File: src/rtl/program_counter_ras_if.sv
// Fetch-control bus between decoder/register file and the PC generator.
// The package carries the branch-condition encoding and status flag positions
// shared by both sides of the bus.

package program_counter_ras_pkg;

  typedef enum logic [2:0] {
    ZERO             = 3'd0,
    NOT_ZERO         = 3'd1,
    NEGATIVE         = 3'd2,
    POSITIVE         = 3'd3,
    CARRY_SET        = 3'd4,
    CARRY_CLEARED    = 3'd5,
    OVERFLOW_SET     = 3'd6,
    OVERFLOW_CLEARED = 3'd7
  } branch_condition_e;

  localparam int ZERO_FLAG     = 0;
  localparam int POSITIVE_FLAG = 1;
  localparam int CARRY_FLAG    = 2;
  localparam int OVERFLOW_FLAG = 3;

endpackage

interface program_counter_ras_if #(
  parameter int I_ADDR_W = 12,
  parameter int DATA_W   = 8
);

  logic                                  stall;
  logic [I_ADDR_W-1:0]                   imar;
  logic [I_ADDR_W-1:0]                   address_immediate;
  logic                                  jump_branch_select;
  logic                                  immediate_select;
  logic                                  unconditional_branch;
  logic                                  pc_relative;
  logic [DATA_W-1:0]                     status_register;
  program_counter_ras_pkg::branch_condition_e branch_condition;
  logic                                  call;
  logic                                  ret;
  logic [I_ADDR_W-1:0]                   pc;
  logic                                  branch_taken;

  // Decoder side: drives control, observes the fetch address.
  modport master (
    output stall, imar, address_immediate, jump_branch_select, immediate_select,
           unconditional_branch, pc_relative, status_register, branch_condition,
           call, ret,
    input  pc, branch_taken
  );

  // PC generator side.
  modport slave (
    input  stall, imar, address_immediate, jump_branch_select, immediate_select,
           unconditional_branch, pc_relative, status_register, branch_condition,
           call, ret,
    output pc, branch_taken
  );

endinterface

File: src/rtl/program_counter_ras.sv
// Instruction fetch address generator with return-address stack.
// Next PC is chosen from debug load, return, taken branch/call or sequential
// increment. The RAS is a circular buffer: pushing when full silently drops
// the oldest entry, popping when empty leaves the pointer alone. All state is
// registered; only branch_taken is combinational.

module program_counter_ras
  import program_counter_ras_pkg::*;
#(
  parameter int                  I_ADDR_W     = 12,
  parameter int                  INST_W_BYTES = 2,
  parameter int                  DATA_W       = 8,
  parameter int                  RAS_DEPTH    = 4,
  parameter logic [I_ADDR_W-1:0] RESET_VECTOR = '0
) (
  input  logic                           clk,
  input  logic                           rst_n,
  program_counter_ras_if.slave           bus,
  input  logic                           debug_enable,
  input  logic                           debug_step,
  input  logic                           debug_pc_load,
  input  logic [I_ADDR_W-1:0]            debug_pc_value,
  output logic [$clog2(RAS_DEPTH+1)-1:0] ras_count,
  output logic                           ras_overflow,
  output logic                           ras_underflow
);

  localparam int CNT_W = $clog2(RAS_DEPTH + 1);
  localparam int PTR_W = $clog2(RAS_DEPTH);

  localparam logic [I_ADDR_W-1:0] PC_INC   = I_ADDR_W'(INST_W_BYTES);
  localparam logic [CNT_W-1:0]    CNT_FULL = CNT_W'(RAS_DEPTH);
  localparam logic [PTR_W-1:0]    PTR_LAST = PTR_W'(RAS_DEPTH - 1);

  // Circular pointer helpers; explicit wrap keeps non-power-of-two depths legal.
  function automatic logic [PTR_W-1:0] ptr_inc(input logic [PTR_W-1:0] p);
    logic [PTR_W-1:0] r;
    if (p == PTR_LAST) begin
      r = '0;
    end else begin
      r = p + PTR_W'(1);
    end
    return r;
  endfunction

  function automatic logic [PTR_W-1:0] ptr_dec(input logic [PTR_W-1:0] p);
    logic [PTR_W-1:0] r;
    if (p == '0) begin
      r = PTR_LAST;
    end else begin
      r = p - PTR_W'(1);
    end
    return r;
  endfunction

  // State
  logic [I_ADDR_W-1:0] pc_r;
  logic [I_ADDR_W-1:0] ras_mem_r [RAS_DEPTH];
  logic [PTR_W-1:0]    top_r;
  logic [CNT_W-1:0]    count_r;
  logic                overflow_r;
  logic                underflow_r;
  logic                step_q_r;

  // Next-state
  logic [I_ADDR_W-1:0] pc_next_s;
  logic [PTR_W-1:0]    top_next_s;
  logic [CNT_W-1:0]    count_next_s;
  logic                overflow_next_s;
  logic                underflow_next_s;
  logic                push_s;

  // Decode helpers
  logic                step_edge_s;
  logic                advance_s;
  logic                load_s;
  logic                cond_s;
  logic                taken_s;
  logic                call_ok_s;
  logic [I_ADDR_W-1:0] seq_pc_s;
  logic [I_ADDR_W-1:0] target_s;
  logic [I_ADDR_W-1:0] offset_s;
  logic [I_ADDR_W-1:0] base_s;

  // Upper status bits carry no meaning for the fetch unit.
  logic unused_status_s;
  assign unused_status_s = ^bus.status_register[DATA_W-1:4];

  assign step_edge_s = debug_step & ~step_q_r;
  assign advance_s   = ~bus.stall & (~debug_enable | step_edge_s);
  assign load_s      = debug_enable & debug_pc_load;
  assign call_ok_s   = bus.call & bus.jump_branch_select & bus.unconditional_branch;
  assign seq_pc_s    = pc_r + PC_INC;

  // Resolve the condition code against the status flags and qualify it.
  always_comb begin
    cond_s = 1'b0;
    case (bus.branch_condition)
      ZERO:             cond_s =  bus.status_register[ZERO_FLAG];
      NOT_ZERO:         cond_s = ~bus.status_register[ZERO_FLAG];
      NEGATIVE:         cond_s = ~bus.status_register[POSITIVE_FLAG];
      POSITIVE:         cond_s =  bus.status_register[POSITIVE_FLAG];
      CARRY_SET:        cond_s =  bus.status_register[CARRY_FLAG];
      CARRY_CLEARED:    cond_s = ~bus.status_register[CARRY_FLAG];
      OVERFLOW_SET:     cond_s =  bus.status_register[OVERFLOW_FLAG];
      OVERFLOW_CLEARED: cond_s = ~bus.status_register[OVERFLOW_FLAG];
      default:          cond_s = 1'b0;
    endcase

    taken_s = 1'b0;
    if (!bus.jump_branch_select) begin
      taken_s = 1'b0;
    end else if (bus.unconditional_branch) begin
      taken_s = 1'b1;
    end else begin
      taken_s = cond_s;
    end
  end

  // Branch target: optional PC base plus register or immediate offset, mod 2^I_ADDR_W.
  always_comb begin
    base_s = '0;
    if (bus.pc_relative) begin
      base_s = pc_r;
    end else begin
      base_s = '0;
    end

    offset_s = bus.imar;
    if (bus.immediate_select) begin
      offset_s = bus.address_immediate;
    end else begin
      offset_s = bus.imar;
    end

    target_s = base_s + offset_s;
  end

  // Next PC and RAS bookkeeping: debug load > ret > taken branch/call > sequential.
  always_comb begin
    pc_next_s        = pc_r;
    top_next_s       = top_r;
    count_next_s     = count_r;
    overflow_next_s  = overflow_r;
    underflow_next_s = underflow_r;
    push_s           = 1'b0;

    if (load_s) begin
      pc_next_s = debug_pc_value;
    end else if (advance_s) begin
      if (bus.ret) begin
        if (count_r != '0) begin
          pc_next_s    = ras_mem_r[top_r];
          top_next_s   = ptr_dec(top_r);
          count_next_s = count_r - CNT_W'(1);
        end else begin
          pc_next_s        = seq_pc_s;
          underflow_next_s = 1'b1;
        end
      end else if (taken_s) begin
        pc_next_s = target_s;
        if (call_ok_s) begin
          push_s     = 1'b1;
          top_next_s = ptr_inc(top_r);
          if (count_r == CNT_FULL) begin
            overflow_next_s = 1'b1;
          end else begin
            count_next_s = count_r + CNT_W'(1);
          end
        end else begin
          push_s = 1'b0;
        end
      end else begin
        pc_next_s = seq_pc_s;
      end
    end else begin
      pc_next_s = pc_r;
    end
  end

  // PC, pointer, occupancy and sticky flag registers.
  always_ff @(posedge clk) begin
    if (!rst_n) begin
      pc_r        <= RESET_VECTOR;
      top_r       <= '0;
      count_r     <= '0;
      overflow_r  <= 1'b0;
      underflow_r <= 1'b0;
    end else begin
      pc_r        <= pc_next_s;
      top_r       <= top_next_s;
      count_r     <= count_next_s;
      overflow_r  <= overflow_next_s;
      underflow_r <= underflow_next_s;
    end
  end

  // Return-address storage; a push writes the slot the pointer moves to.
  always_ff @(posedge clk) begin
    if (!rst_n) begin
      for (int i = 0; i < RAS_DEPTH; i++) begin
        ras_mem_r[i] <= '0;
      end
    end else if (push_s) begin
      ras_mem_r[top_next_s] <= seq_pc_s;
    end else begin
      ras_mem_r <= ras_mem_r;
    end
  end

  // Debug step history, sampled every cycle so a step seen during stall is consumed.
  always_ff @(posedge clk) begin
    if (!rst_n) begin
      step_q_r <= 1'b0;
    end else begin
      step_q_r <= debug_step;
    end
  end

  assign bus.pc           = pc_r;
  assign bus.branch_taken = taken_s;
  assign ras_count        = count_r;
  assign ras_overflow     = overflow_r;
  assign ras_underflow    = underflow_r;

endmodule
File: src/flat_wrapper.sv
// flat-port wrapper written by rule: the top's interface ports become plain ports
module program_counter_ras_flat import program_counter_ras_pkg::*;
#(
  parameter int                  I_ADDR_W     = 12,
  parameter int                  INST_W_BYTES = 2,
  parameter int                  DATA_W       = 8,
  parameter int                  RAS_DEPTH    = 4,
  parameter logic [I_ADDR_W-1:0] RESET_VECTOR = '0
)
  (clk, rst_n, debug_enable, debug_step, debug_pc_load, debug_pc_value, ras_count, ras_overflow, ras_underflow, bus_stall, bus_imar, bus_address_immediate, bus_jump_branch_select, bus_immediate_select, bus_unconditional_branch, bus_pc_relative, bus_status_register, bus_branch_condition, bus_call, bus_ret, bus_pc, bus_branch_taken);
  program_counter_ras_if #(.I_ADDR_W(I_ADDR_W), .DATA_W(DATA_W)) bus_i ();
  input  logic clk;
  input  logic rst_n;
  input  logic debug_enable;
  input  logic debug_step;
  input  logic debug_pc_load;
  input  logic [I_ADDR_W-1:0] debug_pc_value;
  output logic [$clog2(RAS_DEPTH+1)-1:0] ras_count;
  output logic ras_overflow;
  output logic ras_underflow;
  input wire logic [$bits(bus_i.stall)-1:0] bus_stall;
  input wire logic [$bits(bus_i.imar)-1:0] bus_imar;
  input wire logic [$bits(bus_i.address_immediate)-1:0] bus_address_immediate;
  input wire logic [$bits(bus_i.jump_branch_select)-1:0] bus_jump_branch_select;
  input wire logic [$bits(bus_i.immediate_select)-1:0] bus_immediate_select;
  input wire logic [$bits(bus_i.unconditional_branch)-1:0] bus_unconditional_branch;
  input wire logic [$bits(bus_i.pc_relative)-1:0] bus_pc_relative;
  input wire logic [$bits(bus_i.status_register)-1:0] bus_status_register;
  input wire logic [$bits(bus_i.branch_condition)-1:0] bus_branch_condition;
  input wire logic [$bits(bus_i.call)-1:0] bus_call;
  input wire logic [$bits(bus_i.ret)-1:0] bus_ret;
  output wire logic [$bits(bus_i.pc)-1:0] bus_pc;
  output wire logic [$bits(bus_i.branch_taken)-1:0] bus_branch_taken;
  assign bus_i.stall = bus_stall;
  assign bus_i.imar = bus_imar;
  assign bus_i.address_immediate = bus_address_immediate;
  assign bus_i.jump_branch_select = bus_jump_branch_select;
  assign bus_i.immediate_select = bus_immediate_select;
  assign bus_i.unconditional_branch = bus_unconditional_branch;
  assign bus_i.pc_relative = bus_pc_relative;
  assign bus_i.status_register = bus_status_register;
  assign bus_i.branch_condition = bus_branch_condition;
  assign bus_i.call = bus_call;
  assign bus_i.ret = bus_ret;
  assign bus_pc = bus_i.pc;
  assign bus_branch_taken = bus_i.branch_taken;
  program_counter_ras #(.I_ADDR_W(I_ADDR_W), .INST_W_BYTES(INST_W_BYTES), .DATA_W(DATA_W), .RAS_DEPTH(RAS_DEPTH), .RESET_VECTOR(RESET_VECTOR)) u_core (.clk(clk), .rst_n(rst_n), .bus(bus_i), .debug_enable(debug_enable), .debug_step(debug_step), .debug_pc_load(debug_pc_load), .debug_pc_value(debug_pc_value), .ras_count(ras_count), .ras_overflow(ras_overflow), .ras_underflow(ras_underflow));
endmodule
File: config.mk
export PLATFORM = asap7
export DESIGN_NAME = program_counter_ras_flat
export DESIGN_NICKNAME = d
export VERILOG_FILES = /design/src/rtl/program_counter_ras_if.sv /design/src/rtl/program_counter_ras.sv /design/src/flat_wrapper.sv
export SDC_FILE = /design/constraint.sdc
export NUM_CORES = 1
export LEC_CHECK = 0
export BUFFER_PORTS_ARGS = -buffer_cell BUFx2_ASAP7_75t_R
export CAP_MARGIN = 40
export CORE_UTILIZATION = 59
export CORNER = TC
export CTS_CLUSTER_SIZE = 8
export DETAILED_ROUTE_END_ITERATION = 10
export HOLD_SLACK_MARGIN = 15.0
export PLACE_DENSITY = 0.9
export SLEW_MARGIN = 0
export SYNTH_ARGS = -nofsm -noshare
export SYNTH_HDL_FRONTEND = slang
export SYNTH_SLANG_ARGS = --single-unit
File: constraint.sdc
# times in ps, capacitances in fF
create_clock -name clk -period 580 [get_ports clk]
set_input_delay 145 -clock clk [delete_from_list [all_inputs] [get_ports clk]]
set_output_delay 145 -clock clk [all_outputs]
set_load 3 [all_outputs]
==> results, run 1 <==
- The total inserted antenna cells is 0.
- For this run, the number of Yosys warnings is 1.
- The library cell used most frequently in the layout, excluding fill and tap cells, is OA211x2.
- The critical path launch point type is an input port.
- In this run the number of H-tree levels came out at 3.
- The via count is 5788.
- In this run the worst path has a maximum fanout of 3.
- At the end of the flow the core is filled with cells to 66.4%.
- The synthesized netlist contains 34 unique library cells.
- After floorplanning, the core was sized to cover 118 um^2.
- The total power per unit cell area is 4320 nW/um^2.
- For this block, the routed nets add up to 1570 um of wire.
- The total global routing overflow is 0.
- The worst endpoint data arrival time is 338 ps.
- The startpoint identified for the worst register-to-register timing path is u_core.ras_count[0].
- The endpoint of the worst hold-timing path is u_core.bus.pc[0].
- The number of detailed-route iterations in the first pass is 4.
- The gate count after technology mapping is 594.
- The worst register-to-register path has a setup slack of 123 ps.
- The die is 12.9 um tall.
- The floorplan die width is 12.9 um.
- The global router's overall resource usage is 11.4%.
- The final routed wire length divided by cell count is 2.13 um.
- The number of max-cap violations is 0.
- In this run the critical register-to-register path is captured at u_core.ras_mem_r[3].
- Among all stages on the critical path, the largest delay is contributed by OR4x1.
- The count of buffers inserted at the top-level ports is 72.
- A synthesized cell averages 0.119 um^2.
- Ranked by total cell area, the synthesized netlist is headed by DFFHQNx1 (28%), OA211x2 (15%), AO21x1 (9.2%).
- The kind of cell adding the most delay to the critical path is simple AND/OR/NAND/NOR gates.
- The highest clock rate is 2.07 GHz.
- Synthesis inferred 68 register bits.
- Once detail routing completed, the nets flagged for antenna violations numbered 0.
- The analysis attributes to cell leakage a power of 75.6 nW.
- After clock tree synthesis, the clock-pin slew on the worst setup and hold paths is 23 ps.
- Pin placement for this block handled 77 I/O pins.
- The number of buffers inserted during clock tree synthesis is 9.
- The root buffer cell chosen for the clock tree is BUFx4.
- The transition time at the pin with the least slew margin is 214 ps.
- Summed over all instances, the cell type with the most area after synthesis is DFFHQNx1.
- Gates resized during post-CTS repair numbered 0.
- The maximum clock path buffer count is 2.
- The number of global-route vias before repair came to 5300.
- After floorplanning, the core was divided into 40 placement rows.
- The number of cells on the worst reg-to-reg path is 9.
- For the worst setup path, the data required time is 435 ps.
- Dividing the detail-routed via count by the number of cells gives 7.86.
- The number of nets in the layout is 711.
- The buffer and inverter count on the worst path is 4.
- In this run, the number of DRC markers left after iteration 0 of detailed routing was 133.
- The portion of the clock cycle consumed by the worst path in the final layout is 83.2%.
- The number of instances in the placed design is 720.
- Entering global routing, the biggest net connects 71 pins.
- The path type of the worst min-delay path is reg2reg.
- The number of max-slew violations in the final report is 0.
- The library cells used most frequently in the layout, excluding fill and tap cells, are OA211x2 (91), AO21x1 (74), BUFx2 (72), DFFHQNx1 (67), NAND2x1 (62).
- The worst clock skew is 3.86 ps.
- The worst setup path is captured at a primary output.
- In this run the tightest slew margin relative to its limit is 33.2%.
- For this design, the sink count on the clock tree is 68.
- Subtracting the final worst setup slack from the clock period gives 483 ps.
- The run finished with clean final reports.
- The detailed-route DRC error count is 0.
- After legalization and detailed placement, the total HPWL measured 1160 um.
- The post-synthesis to final-layout area growth is 10.8%.
- The maximum vdd ir drop is 0.00304 V.
- The TritonCTS clock tree is built.
- Counting instances, the worst hold path has a depth of 2.
- Sequential cells were found to cover 28.1% of the synthesized design area.
- The clock reaches the later pin of the worst-skew pair after 64 ps.
- The final setup violation count is 0.
- The setup path with the least slack is of type in2out.
- The post-synth net total is 654.
- Walking the worst path, the cells encountered are BUFx2 > INVx1 > AND2x2 > OA21x2 > OR4x1 > NAND3x1 > INVx1 > BUFx2.
- The finished layout holds 736 standard cells, fillers aside.
- Hold repair after CTS inserted 0 buffers.
- The worst min-delay path startpoint is u_core.bus.pc[0].
- The number of hold violations in the final report is 0.
- The cell area that synthesis handed to floorplanning was 70.6 um^2.
- Once the floorplan was initialized, standard cells occupied 59.9% of the core.
- At the end of routability-driven placement, the weighted congestion stood at 0.583.
- Summed over its instances, the top area cell type makes up 28.1% of the synthesized netlist area.
- Of the cells placed in the final design, the portion with a size suffix greater than 1 is 46.8%.
- Setup repair after global routing left no endpoint under its margin.
- The first global-routing pass estimated 2450 um of wire.
- The floorplan step defined a die boundary enclosing 167 um^2.
- Setup total negative slack on the finished layout was measured at 0 ps.
- Buffers added to address setup during post-CTS repair amount to 0.
- The stage delay of the slowest cell on the critical path is 41 ps.
## logic make-up (layout without fill, tap and decap cells)
kind of cell             count (synthesis)  in the layout  synth area share (%)
AO/OA/AOI/OAI                          210            210                  32.5
XOR/XNOR                                33             33                  7.52
adder cells (fa/ha/maj)                  5              5                  1.03
buffers and inverters                   95            157                  7.58
flip-flops                              68             68                  28.1
AND/OR/NAND/NOR                        183            183                  23.3
## metrics by stage
stage          worst slack, ps  instance area, um^2  hold slack, ps  power, mW
2_1_floorplan             78.1                 70.6            63.4      0.222
3_3_place_gp              58.2                 76.4            64.8      0.238
3_5_place_dp              54.0                 76.4            66.5      0.240
4_1_cts                   98.9                 78.2            66.9      0.337
5_1_grt                   93.7                 78.2            68.7      0.346
6_report                  97.3                 78.2            67.3      0.338
## where the power goes
group	switching, mW	internal, mW
clock network	0.0541	0.0489
logic	0.0451	0.0441
registers	0.00373	0.142
## sequential cells by signal (all words and copies together), names as in the netlist
name and flops:
u_core.ras_mem_r 48, u_core.bus.pc 12, u_core.ras_count 3, u_core.top_r 2, u_core.ras_overflow 1, u_core.ras_underflow 1
u_core.step_q_r 1
## Yosys cell counts
master    count
OA211x2      91
AO21x1       74
DFFHQNx1     68
NAND2x1      62
INVx1        56
AND2x2       55
BUFx2        37
XNOR2x2      23
AND3x1       19
OR3x1        17
OA21x2       16
NOR2x1       13
XOR2x2        9
AO221x1       8
AO32x1        5
OAI21x1       5
MAJx2         4
OR2x2         4
AND4x1        3
AOI21x1       3
NAND3x1       3
OR4x1         3
OR5x1         3
AO31x2        2
AOI211x1      2
AND5x1        1
AO22x1        1
AOI221x1      1
AOI22x1       1
BUFx3         1
BUFx4f        1
FAx1          1
OA31x2        1
XNOR2x1       1
## worst reg2reg max path, stage by stage (launching register included)
cell and delay, ps:
DFFHQNx1 84, NAND3x1 53, AND2x2 47, INVx1 13, AO21x1 39, XOR2x2 44, AND4x1 49, BUFx3 35
NAND2x1 39, OA211x2 50
## layer usage
layer | global-route usage (%) | wire [um] | vias up
M7 | 0 | 0 | -
M1 | - | - | 2203
M4 | 3.18 | 220 | 70
M5 | 3.19 | 56 | 0
M2 | 25.0 | 496 | 3017
M6 | 0 | 0 | 0
M3 | 23.8 | 792 | 498
## layout make-up
class	count	area, um^2
Multi-Input combinational cell	431	45.4
Fill cell	587	39.6
Sequential cell	68	19.8
Timing Repair Buffer	85	6.39
Inverter	56	2.45
Tap cell	80	2.33
Clock buffer	12	1.44
Clock inverter	4	0.350
## worst max path at each step
stage / start / end / slack [ps] / depth (start not counted)
floorplan: bus_immediate_select / u_core.bus.pc[10] / 78 / 13
global placement: bus_immediate_select / u_core.bus.pc[10] / 58 / 13
detailed placement: bus_immediate_select / u_core.bus.pc[10] / 54 / 13
CTS: bus_branch_condition[2] / bus_branch_taken / 99 / 8
global route: bus_branch_condition[2] / bus_branch_taken / 94 / 8
finish: bus_branch_condition[2] / bus_branch_taken / 97 / 8
Power figures use the tool's default switching activity.
==> run 2: changes to the inputs <==
--- a/config.mk
+++ b/config.mk
@@ -5,14 +5,15 @@
 export SDC_FILE = /design/constraint.sdc
 export NUM_CORES = 1
 export LEC_CHECK = 0
+export ABC_AREA = 1
 export BUFFER_PORTS_ARGS = -buffer_cell BUFx2_ASAP7_75t_R
 export CAP_MARGIN = 40
-export CORE_UTILIZATION = 59
+export CORE_UTILIZATION = 53
 export CORNER = TC
 export CTS_CLUSTER_SIZE = 8
 export DETAILED_ROUTE_END_ITERATION = 10
 export HOLD_SLACK_MARGIN = 15.0
-export PLACE_DENSITY = 0.9
+export PLACE_DENSITY = 0.86
 export SLEW_MARGIN = 0
 export SYNTH_ARGS = -nofsm -noshare
 export SYNTH_HDL_FRONTEND = slang
==> constraint.sdc (replaced) <==
# times in ps, capacitances in fF
create_clock -name clk -period 425 [get_ports clk]
set_input_delay 106.25 -clock clk [delete_from_list [all_inputs] [get_ports clk]]
set_output_delay 106.25 -clock clk [all_outputs]
set_load 3 [all_outputs]
==> results, run 2 <==
- The run finished with clean final reports.
- The total inserted antenna cells is 0 (unchanged).
- Setup repair after global routing left no endpoint under its margin.
- The CTS clock-pin slew for the worst setup and hold paths is 21 ps (-2 ps).
- Among all cell types in the netlist, the one instantiated most often is OA21x2.
- The number of different library cells in the post-synthesis netlist is 38 (+12%).
- The fraction of synthesized cell area taken by the top area cell type was 26.3% (-1.8 points).
- The post-synthesis cell area is 75.3 um^2 (+6.7%).
- The post-synth net total is 714 (+9.2%).
- The detail-routed via count per cell was 7.16 (-9.0%).
- The worst-skew pair later-pin latency is 63 ps (about the same).
- The worst clock skew came to 4.45 ps (+0.593 ps).
- The primary flip-flop cell chosen by synthesis mapping is DFFHQNx1.
- The worst setup path is launched from an input port.
- The number of max-slew violations in the final report is 0 (unchanged).
- The final routed wire length divided by cell count was 1.98 um (-7.0%).
- The final sum of negative setup slack is 0 ps (unchanged).
- After synthesis, the cell types taking the most area are DFFHQNx1 (26%), OA21x2 (12%), AO21x1 (9.0%).
- Counting instances in the post-synthesis netlist gives the leading cell types as OA21x2 (89), INVx1 (81), AO21x1 (77).
- The count of hold buffers inserted by post-cts repair is 0 (unchanged).
- The top cell types in the final layout, fill and taps aside, are OA21x2 (89), INVx1 (81), AO21x1 (77), BUFx2 (74), DFFHQNx1 (68).
- The placer congestion estimate was 0.582 (-0.10%).
- The wire length of the first global-routing pass was 2630 um (+7.1%).
- The proportion of register bits with asynchronous set or reset after synthesis was 0% (unchanged).
- The number of flip-flops in the largest register was 48 (unchanged).
- The row count is 43 (+7.5%).
- After layout, the worst path uses 86.9% of the clock period.
- The floorplan die width is 13.9 um (+7.6%).
- The number of nets in the layout is 783 (+10%).
- Based on the critical path, the design can be clocked at up to 2.71 GHz.
- The length of routed M4 wiring is 181 um (-18%).
- The final setup violation count was 0 (unchanged).
- The length of routed wiring on M2 is 542 um (+9.3%).
- TritonCTS built the clock tree.
- The count of buffers inserted at the top-level ports is 72 (unchanged).
- The total length of routed M3 wires is 840 um (+6.1%).
- The share of cells above drive strength 1 is 37.7% (-9.1 points).
- The total wire length after detailed routing is 1610 um (+2.7%).
- The global router's overall resource usage is 10.4% (-0.99 points).
- The detailed-route DRC error count is 0 (unchanged).
- The gate count after technology mapping is 654 (+10%).
- The post-synthesis to final-layout area growth is 10.7% (about the same).
- The final hold slack is 53.5 ps (-13.8 ps).
- The number of design-rule violations left by the first detailed-router iteration is 101 (-24%).
- The number of max-cap violations is 0 (unchanged).
- The sequential-to-total area share from yosys stat was 26.3% (-1.8 points).
- The area of the core is 138 um^2 (+17%).
- The count of warnings emitted by yosys came to 1 (unchanged).
- The total global routing overflow was 0 (unchanged).
- The leakage component of the power is 75.8 nW (+0.17%).
- The starting density of the core is 54.6% (-5.3 points).
- The die outline height came to 13.9 um (+7.6%).
- The largest net degree at the start of global routing is 37 (-48%).
- The sum of net half-perimeters after detailed placement is 1290 um (+12%).
- The number of detailed-route iterations in the first pass is 4 (unchanged).
- The synthesis-stage register bit count is 68 (unchanged).
- The area of the die was 194 um^2 (+16%).
- The number of buffers inserted during clock tree synthesis is 9 (unchanged).
- The synthesized design spends more area on one cell type than any other, namely DFFHQNx1.
- The data required time of the worst path is 319 ps (-116 ps).
- The post-cts gate resize count is 0 (unchanged).
- The deepest level of the CTS H-tree is 3 (unchanged).
- The transition time at the pin with the least slew margin is 107 ps (-107 ps).
- The worst setup path is captured at a primary output.
- The number of hold violations in the final report is 0 (unchanged).
- The path type of the worst min-delay path is reg2reg.
- The largest register by flop count is u_core.ras_mem_r.
- The library cell used most frequently in the layout, excluding fill and tap cells, is OA21x2.
- The number of global-route vias before repair is 5642 (+6.5%).
- The worst endpoint data arrival time is 263 ps (-75 ps).
- The total power per unit cell area is 5860 nW/um^2 (+36%).
- The maximum clock path buffer count is 2 (unchanged).
- The number of nets still failing antenna checks after routing came to 0 (unchanged).
- The number of sinks handled by clock tree synthesis is 68 (unchanged).
- The relative slew slack is 66.6% (+33 points).
- The post-route minimum period is 369 ps.
- The maximum vdd ir drop is 0.00241 V (-21%).
- The per-instance average area after synthesis is 0.115 um^2 (-3.1%).
- The number of fillers in the final layout is 717 (+22%).
- The peak fanout along the critical path is 5 (+2).
- The I/O pin count was 77 (unchanged).
- The worst setup path is of the in2out kind.
- The post-CTS setup buffer count is 0 (unchanged).
- The tree is rooted in a BUFx4.
- The via count was 5820 (+0.55%).
-- run 2: routing by layer --
layer / global-route usage, % / up-vias / share of wire [%]
M1: - / 2297 / -
M2: 22.1 / 3114 / 34
M3: 22.6 / 356 / 52
M4: 2.59 / 53 / 11
M5: 2.65 / 0 / 2.8
M6: 0 / 0 / 0
M7: 0 / - / 0
-- run 2: final cells by class --
cell class	instances	area (um^2)	share of cell area, %
multi-input combinational	459	47.8	57.4
timing repair buffer	93	7.20	8.64
clock buffer	15	1.71	2.05
sequential	68	19.8	23.8
tap	86	2.51	3.01
inverter	92	4.26	5.11
-- run 2: worst max-delay path: stages --
cell and delay [ps]:
BUFx2 20, AOI21x1 12, OA21x2 18, AO21x1 27, NOR2x1 13, INVx1 11
AOI21x1 22, BUFx2 31
-- run 2: through the flow --
stage          worst slack, ps  utilization, %  area (um^2)  power, mW  cells
5_1_grt                   49.0            60.4         83.3      0.500    813
3_5_place_dp              7.05            59.2         81.6      0.359    798
6_report                  55.6            60.4         83.3      0.488    813
3_3_place_gp              12.1            59.2         81.6      0.356    798
4_1_cts                   56.0            60.4         83.3      0.487    813
2_1_floorplan             62.4               -         75.3      0.333    654
-- run 2: kinds of logic (layout without fill, tap and decap cells) --
| kind of cell | Yosys count | after routing | share of synthesized area [%] |
|---|---|---|---|
| AO/OA/AOI/OAI | 272 | 272 | 38.0 |
| AND/OR/NAND/NOR | 162 | 162 | 20.1 |
| buffers and inverters | 127 | 200 | 10.1 |
| flip-flops | 68 | 68 | 26.3 |
| XOR/XNOR | 23 | 23 | 4.94 |
| adder cells (fa/ha/maj) | 2 | 2 | 0.446 |
-- run 2: where the power goes --
group | switching (mW) | total [mW] | internal (mW)
Sequential | 0.00647 | 0.202 | 0.196
Combinational | 0.0850 | 0.150 | 0.0648
Clock | 0.0654 | 0.136 | 0.0707
Total | 0.157 | 0.488 | 0.331
-- run 2: worst paths after layout --
| path | startpoint | to | slack, ps | cells past startpoint |
|---|---|---|---|---|
| setup / recovery | bus_branch_condition[1] | bus_branch_taken | 56 | 8 |
| hold / removal | u_core.ras_mem_r[44] | u_core.ras_mem_r[44] | 54 | 1 |
| setup reg to reg | u_core.ras_count[0] | u_core.ras_mem_r[25] | 61 | 10 |
| hold reg to reg | u_core.ras_mem_r[44] | u_core.ras_mem_r[44] | 54 | 1 |
